`config.mk`:
```
export PLATFORM = ihp-sg13g2
export DESIGN_NAME = seg_scan_ctrl
export DESIGN_NICKNAME = d
export VERILOG_FILES = /design/src/rtl/seg_scan_ctrl.sv
export SDC_FILE = /design/constraint.sdc
export NUM_CORES = 1
export LEC_CHECK = 0
export BUFFER_PORTS_ARGS = -buffer_cell sg13g2_buf_2
export CAP_MARGIN = 40
export CORE_MARGIN = 24
export CORE_UTILIZATION = 36
export DETAILED_ROUTE_END_ITERATION = 6
export PLACE_DENSITY = 0.66
export REMOVE_ABC_BUFFERS = 1
export SYNTH_ARGS = -nofsm -noshare
export SYNTH_HDL_FRONTEND = slang
export SYNTH_SLANG_ARGS = --single-unit
```
`constraint.sdc`:
```
create_clock -name clk_in -period 1.9 [get_ports clk_in]
set_input_delay 0.38 -clock clk_in [delete_from_list [all_inputs] [get_ports clk_in]]
set_output_delay 0.38 -clock clk_in [all_outputs]
set_load 0.05 [all_outputs]
```
`src/rtl/seg_scan_ctrl.sv`:
```
// seg_scan_ctrl: four-digit multiplexed 7-segment scan controller.
// Digits are shown from shadow registers that only change at a frame boundary,
// so a new value from the lock FSM never tears mid-frame. Brightness is a
// per-slot duty limit; a short guard at each slot start blanks the anodes to
// suppress ghosting while the segment bus changes.
module seg_scan_ctrl #(
    parameter int REFRESH_W = 17,
    parameter int GUARD     = 64,
    parameter int BLINK_W   = 7
) (
    input  logic        clk_in,
    input  logic        reset,
    input  logic [15:0] digits,
    input  logic [3:0]  digit_en,
    input  logic [3:0]  dp_in,
    input  logic [3:0]  blink_mask,
    input  logic [2:0]  brightness,
    input  logic        upd_req,
    output logic        upd_ack,
    output logic [3:0]  an,
    output logic [6:0]  seg,
    output logic        dp_n
);

    localparam logic [REFRESH_W-1:0] CNT_ZERO = {REFRESH_W{1'b0}};
    localparam logic [REFRESH_W-1:0] CNT_ONE  = {{(REFRESH_W-1){1'b0}}, 1'b1};
    localparam logic [REFRESH_W-1:0] CNT_MAX  = {REFRESH_W{1'b1}};
    localparam logic [REFRESH_W-1:0] GUARD_C  = REFRESH_W'(GUARD);
    localparam logic [BLINK_W-1:0]   FRM_ZERO = {BLINK_W{1'b0}};
    localparam logic [BLINK_W-1:0]   FRM_ONE  = {{(BLINK_W-1){1'b0}}, 1'b1};

    // Active-low {g,f,e,d,c,b,a} pattern for one hex nibble.
    function automatic logic [6:0] hex_to_seg(input logic [3:0] nib);
        logic [6:0] pat;
        case (nib)
            4'h0:    pat = 7'b1000000;
            4'h1:    pat = 7'b1111001;
            4'h2:    pat = 7'b0100100;
            4'h3:    pat = 7'b0110000;
            4'h4:    pat = 7'b0011001;
            4'h5:    pat = 7'b0010010;
            4'h6:    pat = 7'b0000010;
            4'h7:    pat = 7'b1111000;
            4'h8:    pat = 7'b0000000;
            4'h9:    pat = 7'b0010000;
            4'hA:    pat = 7'b0001000;
            4'hB:    pat = 7'b0000011;
            4'hC:    pat = 7'b1000110;
            4'hD:    pat = 7'b0100001;
            4'hE:    pat = 7'b0000110;
            4'hF:    pat = 7'b0001110;
            default: pat = 7'b1111111;
        endcase
        return pat;
    endfunction

    logic [REFRESH_W-1:0] cnt_r;
    logic [1:0]           idx_r;
    logic [BLINK_W-1:0]   frame_cnt_r;
    logic [2:0]           bright_r;
    logic [15:0]          digits_r;
    logic [3:0]           en_r;
    logic [3:0]           dp_r;
    logic [3:0]           blink_r;
    logic                 upd_ack_r;
    logic [3:0]           an_r;
    logic [6:0]           seg_r;
    logic                 dp_n_r;

    logic       tick_s;
    logic       frame_end_s;
    logic       blink_ph_s;
    logic [2:0] phase_s;
    logic [3:0] nib_s;
    logic       on_s;

    assign tick_s      = (cnt_r == CNT_MAX);
    assign frame_end_s = tick_s && (idx_r == 2'd3);
    assign blink_ph_s  = frame_cnt_r[BLINK_W-1];
    assign phase_s     = cnt_r[REFRESH_W-1 -: 3];

    // Pick the shadow nibble belonging to the digit slot being scanned.
    always_comb begin
        nib_s = 4'h0;
        case (idx_r)
            2'd0:    nib_s = digits_r[3:0];
            2'd1:    nib_s = digits_r[7:4];
            2'd2:    nib_s = digits_r[11:8];
            2'd3:    nib_s = digits_r[15:12];
            default: nib_s = 4'h0;
        endcase
    end

    // Light the current digit outside the guard, within the duty window, when enabled and not in the blink-off phase.
    always_comb begin
        on_s = 1'b0;
        if ((cnt_r >= GUARD_C) && (phase_s <= bright_r) && en_r[idx_r] &&
            !(blink_r[idx_r] && blink_ph_s)) begin
            on_s = 1'b1;
        end else begin
            on_s = 1'b0;
        end
    end

    // Slot timer, digit index, frame counter and slot-boundary brightness sampling.
    always_ff @(posedge clk_in or negedge reset) begin
        if (!reset) begin
            cnt_r       <= CNT_ZERO;
            idx_r       <= 2'd0;
            frame_cnt_r <= FRM_ZERO;
            bright_r    <= 3'd0;
        end else begin
            cnt_r <= cnt_r + CNT_ONE;
            if (tick_s) begin
                idx_r    <= idx_r + 2'd1;
                bright_r <= brightness;
            end
            if (frame_end_s) begin
                frame_cnt_r <= frame_cnt_r + FRM_ONE;
            end
        end
    end

    // Frame-synchronous shadow load with a single-cycle acknowledge.
    always_ff @(posedge clk_in or negedge reset) begin
        if (!reset) begin
            digits_r  <= 16'h0000;
            en_r      <= 4'b0000;
            dp_r      <= 4'b0000;
            blink_r   <= 4'b0000;
            upd_ack_r <= 1'b0;
        end else begin
            if (frame_end_s && upd_req) begin
                digits_r <= digits;
                en_r     <= digit_en;
                dp_r     <= dp_in;
                blink_r  <= blink_mask;
            end
            upd_ack_r <= frame_end_s && upd_req;
        end
    end

    // Registered display drive; only one anode can be selected at a time.
    always_ff @(posedge clk_in or negedge reset) begin
        if (!reset) begin
            an_r   <= 4'b1111;
            seg_r  <= 7'b1111111;
            dp_n_r <= 1'b1;
        end else begin
            if (on_s) begin
                an_r  <= ~(4'b0001 << idx_r);
                seg_r <= hex_to_seg(nib_s);
            end else begin
                an_r  <= 4'b1111;
                seg_r <= 7'b1111111;
            end
            dp_n_r <= !(on_s && dp_r[idx_r]);
        end
    end

    assign upd_ack = upd_ack_r;
    assign an      = an_r;
    assign seg     = seg_r;
    assign dp_n    = dp_n_r;

endmodule

```
* Word-level counts from Yosys, hierarchy flattened
Memories as Yosys holds them, arrays and structs flattened.
Cells that the tools add are included.
** Cells by class
- $add $sub $neg :: 3
- $lt $le $gt $ge :: 3
- Equality and inequality tests :: 4
- Shifts and indexed selects :: 1
- Mux-type cells :: 10
- Bitwise gates (word level) :: 1
- Reductions and logical operators :: 10
** Operators with widths (number)
- adder 17 x 1 -> 17 bit (second input constant) :: 1
- == test 17 bit (second input constant) :: 1
- >= comparator 17 x 7 -> 1 bit (second input constant) :: 1
- one-hot mux 4 bit (4 select lines) :: 1
- adder 7 x 1 -> 7 bit (second input constant) :: 1
- logical AND 1 bit :: 7
- 2-to-1 mux 7 bit :: 1
- binary-select mux 1 bit (select 2 bit) :: 3
- == test 2 bit (second input constant) :: 2
- 2-to-1 mux 1 bit :: 4
- 2-to-1 mux 4 bit :: 1
- NOT 4 bit :: 1
- << shifter 1 x 2 -> 4 bit (first input constant) :: 1
- less-or-equal comparator 3 bit :: 1
- less-than comparator 2 x 3 -> 1 bit (second input constant) :: 1
- adder 2 x 1 -> 2 bit (second input constant) :: 1
- == test 2 x 1 -> 1 bit (second input constant) :: 1
- zero test 1 bit :: 2
- zero test 2 bit :: 1
** Word-level totals
- Register bits :: 70
- ROM bits :: 112
- Input bits :: 34
- Output and inout port bits :: 13
- Logic and storage cells :: 45
- Memories :: 1
** Memories
- (no name shown) :: words 16, bits a word 7, read ports 1, clocked after Yosys merged registers in 0, wr ports 0, RTL line 35 : case (nib)

* Logic depth before layout (Yosys ltp)
Gate-level depths: netlist of run 1.
- Depth in word-level cells :: 8
- Mapped depth :: 7
- Depth with buffers taken out :: 5

* Worst setup path before layout of run 1
Ideal clock, no wire load.
- Kind :: flip-flop to flip-flop
- Start :: register cnt_r[1]
- End :: register blink_r[2]
- Library setup time :: 0.122 ns
- Arrival time :: 1.250 ns
- Data required time :: 1.778 ns
- Path slack :: 0.529 ns
- Stages on the path, launching flop included :: 8
- Buffers on the path :: 3
- Period minus slack after synthesis :: 1.371 ns
- Cell sequence :: dfrbpq_1 and4_1 buf_8 nand4_1 nor4_2 buf_4 buf_8 mux2_1
** Between the ends
- Cells in the longest elaborated chain, start to end :: 3
** Ends and longest elaborated chain
- from (decl) :: RTL line 57 : logic [REFRESH_W-1:0] cnt_r;
- from (signal assigned) :: RTL line 113 : cnt_r <= cnt_r + CNT_ONE;
- == test 17 bit :: RTL line 77 : assign tick_s = (cnt_r == CNT_MAX);
- logical AND 1 bit :: RTL line 78 : assign frame_end_s = tick_s && (idx_r == 2'd3);
- logical AND 1 bit :: RTL line 133 : if (frame_end_s && upd_req) begin
- to (signal assigned) :: RTL line 137 : blink_r <= blink_mask;
- to (decl) :: RTL line 64 : logic [3:0] blink_r;
Every way passes these cells.
A chain may end at the register's enable or synchronous reset.

* Final worst setup path of run 1
- Start :: register cnt_r[2]
- End :: register dp_r[2]
** Between the ends
- Cells in the longest elaborated chain, start to end :: 3
** Ends and longest elaborated chain
- == test 17 bit :: RTL line 77
- logical AND 1 bit :: RTL line 78
- logical AND 1 bit :: RTL line 133
- to (signal assigned) :: RTL line 136 : dp_r <= dp_in;
- to (decl) :: RTL line 63 : logic [3:0] dp_r;
Every way passes these cells.

==> results of run 1 <==
state kept, by name, indices dropped and copies added (netlist names):
name and flops:
cnt_r 17, digits_r 16, frame_cnt_r 7, seg 7, an 4, blink_r 4, dp_r 4, en_r 4
bright_r 3, idx_r 2, dp_n 1, upd_ack 1
layout make-up:
class,count,area (µm²)
clock buffers,17,392
clock inverters,10,54.4
inverters,18,98.0
fillers,913,8550
flip-flops and latches,70,3430
multi-input cells,150,2050
repair buffers,73,639
metrics by stage:
stage,area [µm²],power [mW],hold slack [ns],std cells
finish,6660,3.09,0.234,338
global route,6660,3.17,0.199,338
CTS,6660,3.11,0.219,338
detailed placement,6210,2.06,0.272,311
global placement,6210,2.06,0.271,311
floorplan,5580,2.01,0.259,238
cells by family after synthesis:
| logic type | count (synthesis) |
|---|---|
| AO/OA/AOI/OAI | 10 |
| XOR/XNOR | 26 |
| buffers and inverters | 30 |
| flip-flops | 70 |
| multiplexers | 39 |
| AND/OR/NAND/NOR | 75 |
cells in the mapped netlist (4+ instances only):
library cell,number,area share
nor2_1,7,0.0089
inv_1,18,0.017
nor3_1,11,0.017
mux2_1,32,0.10
nand3_1,9,0.014
nand4_1,8,0.015
and2_1,4,0.0064
mux4_1,7,0.047
xnor2_1,19,0.048
nor2b_1,8,0.013
nand2b_1,7,0.011
buf_1,6,0.0076
nand2_1,11,0.014
xor2_1,7,0.018
dfrbpq_1,70,0.60
report_power, final:
group	switching, mW	internal, mW
Sequential	0.00124	1.98
Combinational	0.0269	0.0238
Clock	0.399	0.650
Total	0.427	2.66
worst max-delay path by stage:
| stage | endpoint | cells past startpoint | startpoint | slack, ns |
|---|---|---|---|---|
| after detailed placement | dp_r[3]$_DFFE_PN0P_ | 5 | cnt_r[2]$_DFF_PN0_ | 0.20 |
| after floorplan | blink_r[0]$_DFFE_PN0P_ | 4 | cnt_r[1]$_DFF_PN0_ | -0.22 |
| after global routing | dp_r[2]$_DFFE_PN0P_ | 5 | cnt_r[0]$_DFF_PN0_ | 0.04 |
| after global placement | digits_r[4]$_DFFE_PN0P_ | 5 | cnt_r[0]$_DFF_PN0_ | 0.25 |
| after CTS | dp_r[3]$_DFFE_PN0P_ | 5 | cnt_r[0]$_DFF_PN0_ | 0.19 |
| final | dp_r[2]$_DFFE_PN0P_ | 5 | cnt_r[2]$_DFF_PN0_ | 0.23 |
metal layers:
metal,track usage,share of wire
Metal3,0.0699,0.47
Metal2,0.103,0.53
Metal5,0,0
Metal4,0,0.0053
worst register-to-register path: cells and delay by family (launching register included):
family / cells / stage delay (ns)
muxes: 1 / 0.17
buffers and inverters: 1 / 0.25
and+or+nand+nor: 3 / 0.93
DFF: 1 / 0.21
==> flow_summary.json, run 1 <==
{
  "outcome": "finished with violations",
  "violations": "fanout limit",
  "tapCellCount": 0,
  "gp_congestion": 0.508,
  "powerDensity_nw_per_um2": 463,
  "routed_via_density": 5.98,
  "cts.root.buffer_cell": "buf_4",
  "synth.cell_area_um2": 5710,
  "fmax_mhz": 597,
  "antenna_cells": 0,
  "fin_nets": 364,
  "period_share": 0.881,
  "die-area_um2": 30200,
  "io_buffers": 46,
  "postCtsSetupBuffers": 0,
  "r2r-start": "cnt_r[2]$_DFF_PN0_",
  "fp.dieH_um": 174,
  "grt_overflow": 0,
  "timing.rr.end": "dp_r[2]$_DFFE_PN0P_",
  "synth_seq_cells": 70,
  "cp_cell_sequence": "and4_1 -> nand4_1 -> nor4_2 -> buf_4 -> mux2_1",
  "initial_core_util": 0.375,
  "fin_util": 0.438,
  "first_pass_iters": 4,
  "hold_violations": 0,
  "synth-simple-area-share": 0.125,
  "final_common_cell": "dfrbpq_1",
  "cts_resized": 0,
  "vias": 2020,
  "dp_hpwl_um": 6980,
  "antenna_found_initial": 0,
  "drt-total-wl_um": 9000,
  "cts_tree": "done",
  "ctsHoldBuffers": 0,
  "fanout_violations": 1,
  "wl_metal2_um": 4750,
  "worstPathRequired_ns": 2.12,
  "netlist_instances": 250,
  "clock_path_buffers": 2,
  "fin_worst_skew_ns": 0.00601,
  "num_rows": 32,
  "wl_metal3_um": 4200,
  "cts_buffers": 17,
  "grt_pass1_wl_um": 14100,
  "worstMarginPinSlew_ns": 0.396,
  "hp-start": "dp_in[0]",
  "crit_fanout": 8,
  "fp.dieW_um": 174,
  "worst_path_largest_cell_delay_ns": 0.40,
  "tns_ns": 0,
  "min_path_type": "in2reg",
  "reg2regPathDepth": 5,
  "p_leak_nw": 567,
  "fp.coreArea_um2": 15200,
  "synth_comb_area_leader": "multiplexers",
  "final_cell_mix": "dfrbpq_1, buf_2, mux2_1, inv_1, buf_1",
  "clkSinkCount": 70,
  "clock_latency_ns": 0.34,
  "ys_warn_count": 1,
  "clk_pin_slew_ns": 0.03,
  "critPathTopFamily": "simple AND/OR/NAND/NOR gates",
  "grt_usage": 0.0423,
  "grt_pass1_vias": 2206,
  "maxSlewHeadroom": 0.842,
  "r2r_slack_ns": 0.23,
  "synth_compound_area_frac": 0.0194,
  "drv_slew": 0,
  "final-setup-viol-count": 0,
  "area_delta_synth_final_pct": 16.7,
  "drv_cap": 0,
  "place_ws_ns": 0.204,
  "yosysSeqAreaShare": 0.601,
  "synth_mux_area_frac": 0.148,
  "grt_max_degree": 17,
  "pin_count": 47,
  "hold_end": "dp_r[0]$_DFFE_PN0P_",
  "drc_errors": 0,
  "vdd_drop_max_mv": 4.36,
  "cpMaxStageDelayCell": "nor4_2",
  "drt_iter0_drc": 68,
  "avgSynthCellArea_um2": 22.8,
  "hold_depth": 2,
  "min_period_ns": 1.67,
  "critPathLaunchType": "flop",
  "end_kind": "flop",
  "ant_nets": 0,
  "cp.buffers_inverters": 1,
  "wl_metal4_um": 48,
  "synth-xor-area-share": 0.0661,
  "cp.arrival_ns": 1.89,
  "wl_per_cell_um": 26.6,
  "synth.distinct_cells": 27,
  "rsz0062_at_grt": "false",
  "ys.flop_type": "dfrbpq_1",
  "setup_slack_ns": 0.226,
  "criticalPathCategory": "reg2reg",
  "ctsHtreeMaxLevel": 4,
  "drive_above_1_share": 0.207
}
(Power assumes the default switching activity.)
==> inputs of run 2 (changes only) <==
- BUFFER_PORTS_ARGS: -buffer_cell sg13g2_buf_2 -> -buffer_cell sg13g2_buf_4
==> run 2 against run 1 <==
Effect of this change:
- cell area up 3.7%
- maximum frequency rose by 4.3%
- largest power group unchanged
- count of clock-buffer cells in the layout is the same
- final cell count rose by 0.30%
- combinational power is 29% higher
- critical endpoint unchanged
- via count decreased by 1.9%
- sequential power about the same
- global-route usage hardly changed
- largest cell class unchanged
- sequential cell count did not move
- clock power about the same
- utilization up 1.6 points
- the flow still finishes with violations (fanout limit)
==> flow_summary.json, run 2 (synthesized netlist as in run 1, its figures left out) <==
{
  "vdd_drop_max_mv": 6.16,
  "clock_latency_ns": 0.33,
  "first_pass_iters": 4,
  "grt_max_degree": 17,
  "wl_metal4_um": 44,
  "crit_fanout": 8,
  "drive_above_1_share": 0.201,
  "fp.coreArea_um2": 15200,
  "wl_per_cell_um": 26.0,
  "worstPathRequired_ns": 2.12,
  "wl_metal3_um": 4100,
  "io_buffers": 46,
  "violations": "fanout limit",
  "clkSinkCount": 70,
  "cp.arrival_ns": 1.82,
  "clock_path_buffers": 2,
  "tapCellCount": 0,
  "initial_core_util": 0.375,
  "postCtsSetupBuffers": 0,
  "drt-total-wl_um": 8810,
  "num_rows": 32,
  "clk_pin_slew_ns": 0.03,
  "dp_hpwl_um": 6900,
  "hold_slack_ns": 0.237,
  "antenna_found_initial": 0,
  "cts.root.buffer_cell": "buf_4",
  "antenna_cells": 0,
  "largest_reg_flops": 17,
  "fin_worst_skew_ns": 0.00484,
  "powerDensity_nw_per_um2": 448,
  "end_kind": "flop",
  "fp.dieH_um": 174,
  "clock_power_share": 0.337,
  "final_cell_mix": "dfrbpq_1, buf_4, mux2_1, inv_1, buf_1",
  "p_leak_nw": 561,
  "post_dp_cell_area_um2": 6460,
  "ctsHtreeMaxLevel": 4,
  "vias": 1982,
  "fanout_violations": 1,
  "rsz0062_at_grt": "false",
  "power_switching_mw": 0.423,
  "maxSlewHeadroom": 0.852,
  "cts_tree": "done",
  "criticalPathCategory": "reg2reg",
  "cts_resized": 0,
  "drv_slew": 0,
  "wl_metal2_um": 4660,
  "gp_congestion": 0.510,
  "routed_via_density": 5.85,
  "outcome": "finished with violations",
  "drv_cap": 0,
  "period_share": 0.845,
  "grt_overflow": 0,
  "drt_iter0_drc": 75,
  "min_path_type": "in2reg",
  "min_period_ns": 1.60,
  "p_int_mw": 2.67,
  "swShare": 0.137,
  "area_delta_synth_final_pct": 20.9,
  "grt_pass1_wl_um": 14500,
  "stdcell_area_um2": 6900,
  "grt_usage": 0.0425,
  "final_common_cell": "dfrbpq_1",
  "fin_nets": 365,
  "worstMarginPinSlew_ns": 0.371,
  "seqPwrFrac": 0.641,
  "p_comb_frac": 0.021,
  "fmax_mhz": 623,
  "cts_buffers": 17,
  "ctsHoldBuffers": 0,
  "ant_nets": 0,
  "pin_count": 47,
  "grt_pass1_vias": 2297,
  "final-setup-viol-count": 0,
  "die-area_um2": 30200,
  "hold_violations": 0,
  "critPathLaunchType": "flop",
  "fp.dieW_um": 174,
  "drc_errors": 0,
  "top_register": "cnt_r",
  "top_regs": "cnt_r: 17 flops, digits_r: 16 flops"
}
[run 2: cell types whose count changed in the layout (fill, tap and decap cells not counted)]
cell,before,now
buf_1,22,25
buf_2,48,2
buf_4,4,48
[run 2: cell type report]
class                   count  area (µm²)
repair buffers             74         882
inverters                  18        98.0
clock inverters            10        54.4
flip-flops and latches     70        3430
multi-input cells         150        2050
clock buffers              17         392
fillers                   881        8310
[run 2: stage by stage]
stage | power (mW) | util | TNS [ns] | std cells | setup slack (ns)
floorplan | 2.01 | - | -6.27 | 238 | -0.218
global placement | 2.07 | 0.424 | 0 | 312 | 0.329
CTS | 3.12 | 0.454 | 0 | 339 | 0.285
detailed placement | 2.07 | 0.424 | 0 | 312 | 0.297
global route | 3.19 | 0.454 | 0 | 339 | 0.131
finish | 3.10 | 0.454 | 0 | 339 | 0.295
[run 2: critical path, stage by stage (launching register included)]
cell and delay (ns):
dfrbpq_1 0.22, and4_1 0.25, nand4_1 0.26, nor4_2 0.16, buf_2 0.17, buf_1 0.22, mux2_1 0.20
[run 2: routing by layer]
metal,global-route usage,share of wire
Metal5,0,0
Metal4,0.000436,0.0050
Metal3,0.0718,0.47
Metal2,0.101,0.53
[run 2: final timing paths]
| check | startpoint | endpoint | slack (ns) | cells after the start |
|---|---|---|---|---|
| worst max-delay path | cnt_r[1]$_DFF_PN0_ | dp_r[2]$_DFFE_PN0P_ | 0.30 | 6 |
| worst min-delay path | dp_in[1] | dp_r[1]$_DFFE_PN0P_ | 0.24 | 2 |
| worst max register to register | cnt_r[1]$_DFF_PN0_ | dp_r[2]$_DFFE_PN0P_ | 0.30 | 6 |
| worst min register to register | frame_cnt_r[6]$_DFFE_PN0P_ | frame_cnt_r[6]$_DFFE_PN0P_ | 0.28 | 1 |
| max in group asynchronous | reset | seg[6]$_DFF_PN1_ | 1.13 | 3 |
| min in group asynchronous | reset | cnt_r[1]$_DFF_PN0_ | 0.25 | 1 |
[run 2: power by group through the flow]
stage / sequential [mW] / clock [mW] / combinational, mW
2_1_floorplan: 2.01 / 0 / 0.00301
5_1_grt: 1.98 / 1.14 / 0.0714
6_report: 1.99 / 1.04 / 0.0653
3_3_place_gp: 2.01 / 0 / 0.0655
3_5_place_dp: 2.01 / 0 / 0.0665
4_1_cts: 1.98 / 1.07 / 0.0668
==> inputs of run 3 (changes only) <==
- clock period: 1.9 -> 1.55 ns (I/O delays scaled with it)
==> run 3 against run 2 <==
Effect of this change:
- the flow still finishes with violations (fanout limit)
- clock power rose by 23%
- largest power group unchanged
- via count fell by 0.40%
- combinational power rose by 24%
- sequential cell count did not move
- routed wire length rose by 0.64%
- clock skew fell by 0.0011 ns
==> flow_summary.json, run 3 (synthesized netlist as in run 1, its figures left out) <==
{
  "clkSinkCount": 70,
  "grt_pass1_vias": 2258,
  "p_comb_frac": 0.021,
  "clock_path_buffers": 2,
  "fp.dieH_um": 174,
  "powerDensity_nw_per_um2": 547,
  "ctsHtreeMaxLevel": 4,
  "final_common_cell": "dfrbpq_1",
  "top_register": "cnt_r",
  "wl_metal3_um": 4130,
  "place_ws_ns": 0.122,
  "rsz0062_at_grt": "false",
  "min_path_type": "in2reg",
  "largest_reg_flops": 17,
  "drv_slew": 0,
  "power_switching_mw": 0.522,
  "die-area_um2": 30200,
  "violations": "fanout limit",
  "r2r-start": "cnt_r[0]$_DFF_PN0_",
  "dp_hpwl_um": 6810,
  "first_pass_iters": 4,
  "setup_slack_ns": 0.139,
  "seqPwrFrac": 0.641,
  "final_cell_mix": "dfrbpq_1, buf_4, mux2_1, inv_1, buf_1",
  "cp.arrival_ns": 1.62,
  "vdd_drop_max_mv": 3.85,
  "cpMaxStageDelayCell": "nor4_2",
  "swShare": 0.138,
  "vias": 1974,
  "drc_errors": 0,
  "pin_count": 47,
  "worst_path_largest_cell_delay_ns": 0.34,
  "layout.cells.non_filler": 342,
  "critPathTopFamily": "simple AND/OR/NAND/NOR gates",
  "crit_cells": 5,
  "fin_nets": 368,
  "worstPathRequired_ns": 1.76,
  "routed_via_density": 5.77,
  "wl_per_cell_um": 25.9,
  "fp.dieW_um": 174,
  "cts_tree": "done",
  "timing.rr.end": "frame_cnt_r[6]$_DFFE_PN0P_",
  "period_share": 0.910,
  "cp.buffers_inverters": 0,
  "antenna_cells": 0,
  "initial_core_util": 0.375,
  "clk_pin_slew_ns": 0.03,
  "final-setup-viol-count": 0,
  "clock_latency_ns": 0.33,
  "wl_metal4_um": 19,
  "crit_fanout": 7,
  "gp_congestion": 0.509,
  "drt_iter0_drc": 113,
  "p_leak_nw": 564,
  "grt_pass1_wl_um": 14200,
  "critical_path.startpoint": "cnt_r[0]$_DFF_PN0_",
  "drv_cap": 0,
  "fin_worst_skew_ns": 0.00379,
  "grt_max_degree": 17,
  "tapCellCount": 0,
  "criticalPathCategory": "reg2reg",
  "dp.cells": 315,
  "num_rows": 32,
  "crit_top_cell": "nand4_1",
  "postCtsSetupBuffers": 0,
  "end_kind": "flop",
  "outcome": "finished with violations",
  "fanout_violations": 1,
  "clock_power_share": 0.338,
  "grt_overflow": 0,
  "reg2regPathDepth": 5,
  "ctsHoldBuffers": 0,
  "ant_nets": 0,
  "fin_util": 0.457,
  "hold_violations": 0,
  "drt-total-wl_um": 8860,
  "antenna_found_initial": 0,
  "worstMarginPinSlew_ns": 0.358,
  "cts.root.buffer_cell": "buf_4",
  "fp.coreArea_um2": 15200,
  "area_delta_synth_final_pct": 21.7,
  "io_buffers": 46,
  "cp_cell_sequence": "and4_1 -> nand4_1 -> nor4_2 -> nand4_1 -> xnor2_1",
  "drive_above_1_share": 0.213,
  "min_period_ns": 1.41,
  "r2r_slack_ns": 0.14,
  "p_int_mw": 3.28,
  "endpoint": "frame_cnt_r[6]$_DFFE_PN0P_",
  "top_regs": "cnt_r: 17 flops, digits_r: 16 flops",
  "wl_metal2_um": 4720,
  "maxSlewHeadroom": 0.857,
  "fmax_mhz": 709,
  "grt_usage": 0.0420,
  "cts_buffers": 17,
  "critPathLaunchType": "flop"
}
-- run 3: cell type report --
cell class | count | area (µm²)
fillers | 854 | 8260
flip-flops and latches | 70 | 3430
multi-input cells | 150 | 2050
repair buffers | 77 | 927
clock buffers | 17 | 392
inverters | 18 | 98.0
clock inverters | 10 | 54.4
-- run 3: layer usage --
| layer | global-route usage | share of wire | vias to the layer above |
|---|---|---|---|
| Metal3 | 0.0692 | 0.47 | 8 |
| Metal5 | 0 | 0 | - |
| Metal2 | 0.102 | 0.53 | 861 |
| Metal4 | 0 | 0.0021 | 0 |
| Metal1 | - | - | 1105 |
-- run 3: what timing repair did --
| action | 4_1_cts | 5_1_grt |
|---|---|---|
| endpoints found under the hold margin | 0 | 0 |
| gates resized for setup | 0 | 0 |
| setup endpoints to repair | 0 | 1 |
-- run 3: worst min-delay path by stage --
stage               depth (start not counted)  slack, ns                       start                          to
floorplan                                   1       0.26          cnt_r[3]$_DFF_PN0_          cnt_r[3]$_DFF_PN0_
finish                                      2       0.17                 digit_en[3]         en_r[3]$_DFFE_PN0P_
detailed placement                          1       0.27  frame_cnt_r[3]$_DFFE_PN0P_  frame_cnt_r[3]$_DFFE_PN0P_
global placement                            1       0.27  frame_cnt_r[3]$_DFFE_PN0P_  frame_cnt_r[3]$_DFFE_PN0P_
global route                                2       0.14                    dp_in[0]         dp_r[0]$_DFFE_PN0P_
CTS                                         2       0.15                    dp_in[0]         dp_r[0]$_DFFE_PN0P_
-- run 3: power groups by stage --
stage               clock network [mW]  logic [mW]  registers [mW]
floorplan                            0     0.00369            2.46
global placement                     0      0.0810            2.46
detailed placement                   0      0.0819            2.46
CTS                               1.32      0.0824            2.43
global route                      1.39      0.0877            2.43
finish                            1.28      0.0807            2.43
-- run 3: per-stage QoR --
| step | area (µm²) | hold WS, ns | setup TNS [ns] | total power [mW] |
|---|---|---|---|---|
| floorplan | 5580 | 0.259 | -16.42 | 2.46 |
| global placement | 6500 | 0.271 | 0 | 2.54 |
| detailed placement | 6500 | 0.272 | 0 | 2.54 |
| CTS | 6950 | 0.152 | 0 | 3.83 |
| global route | 6950 | 0.137 | 0 | 3.91 |
| finish | 6950 | 0.168 | 0 | 3.80 |
-- run 3: worst register-to-register path: cells and delay by family (launching register included) --
kind          cells  stage delay, ns
simple gates      4            0.95
flops             1            0.23
xor+xnor          1            0.12
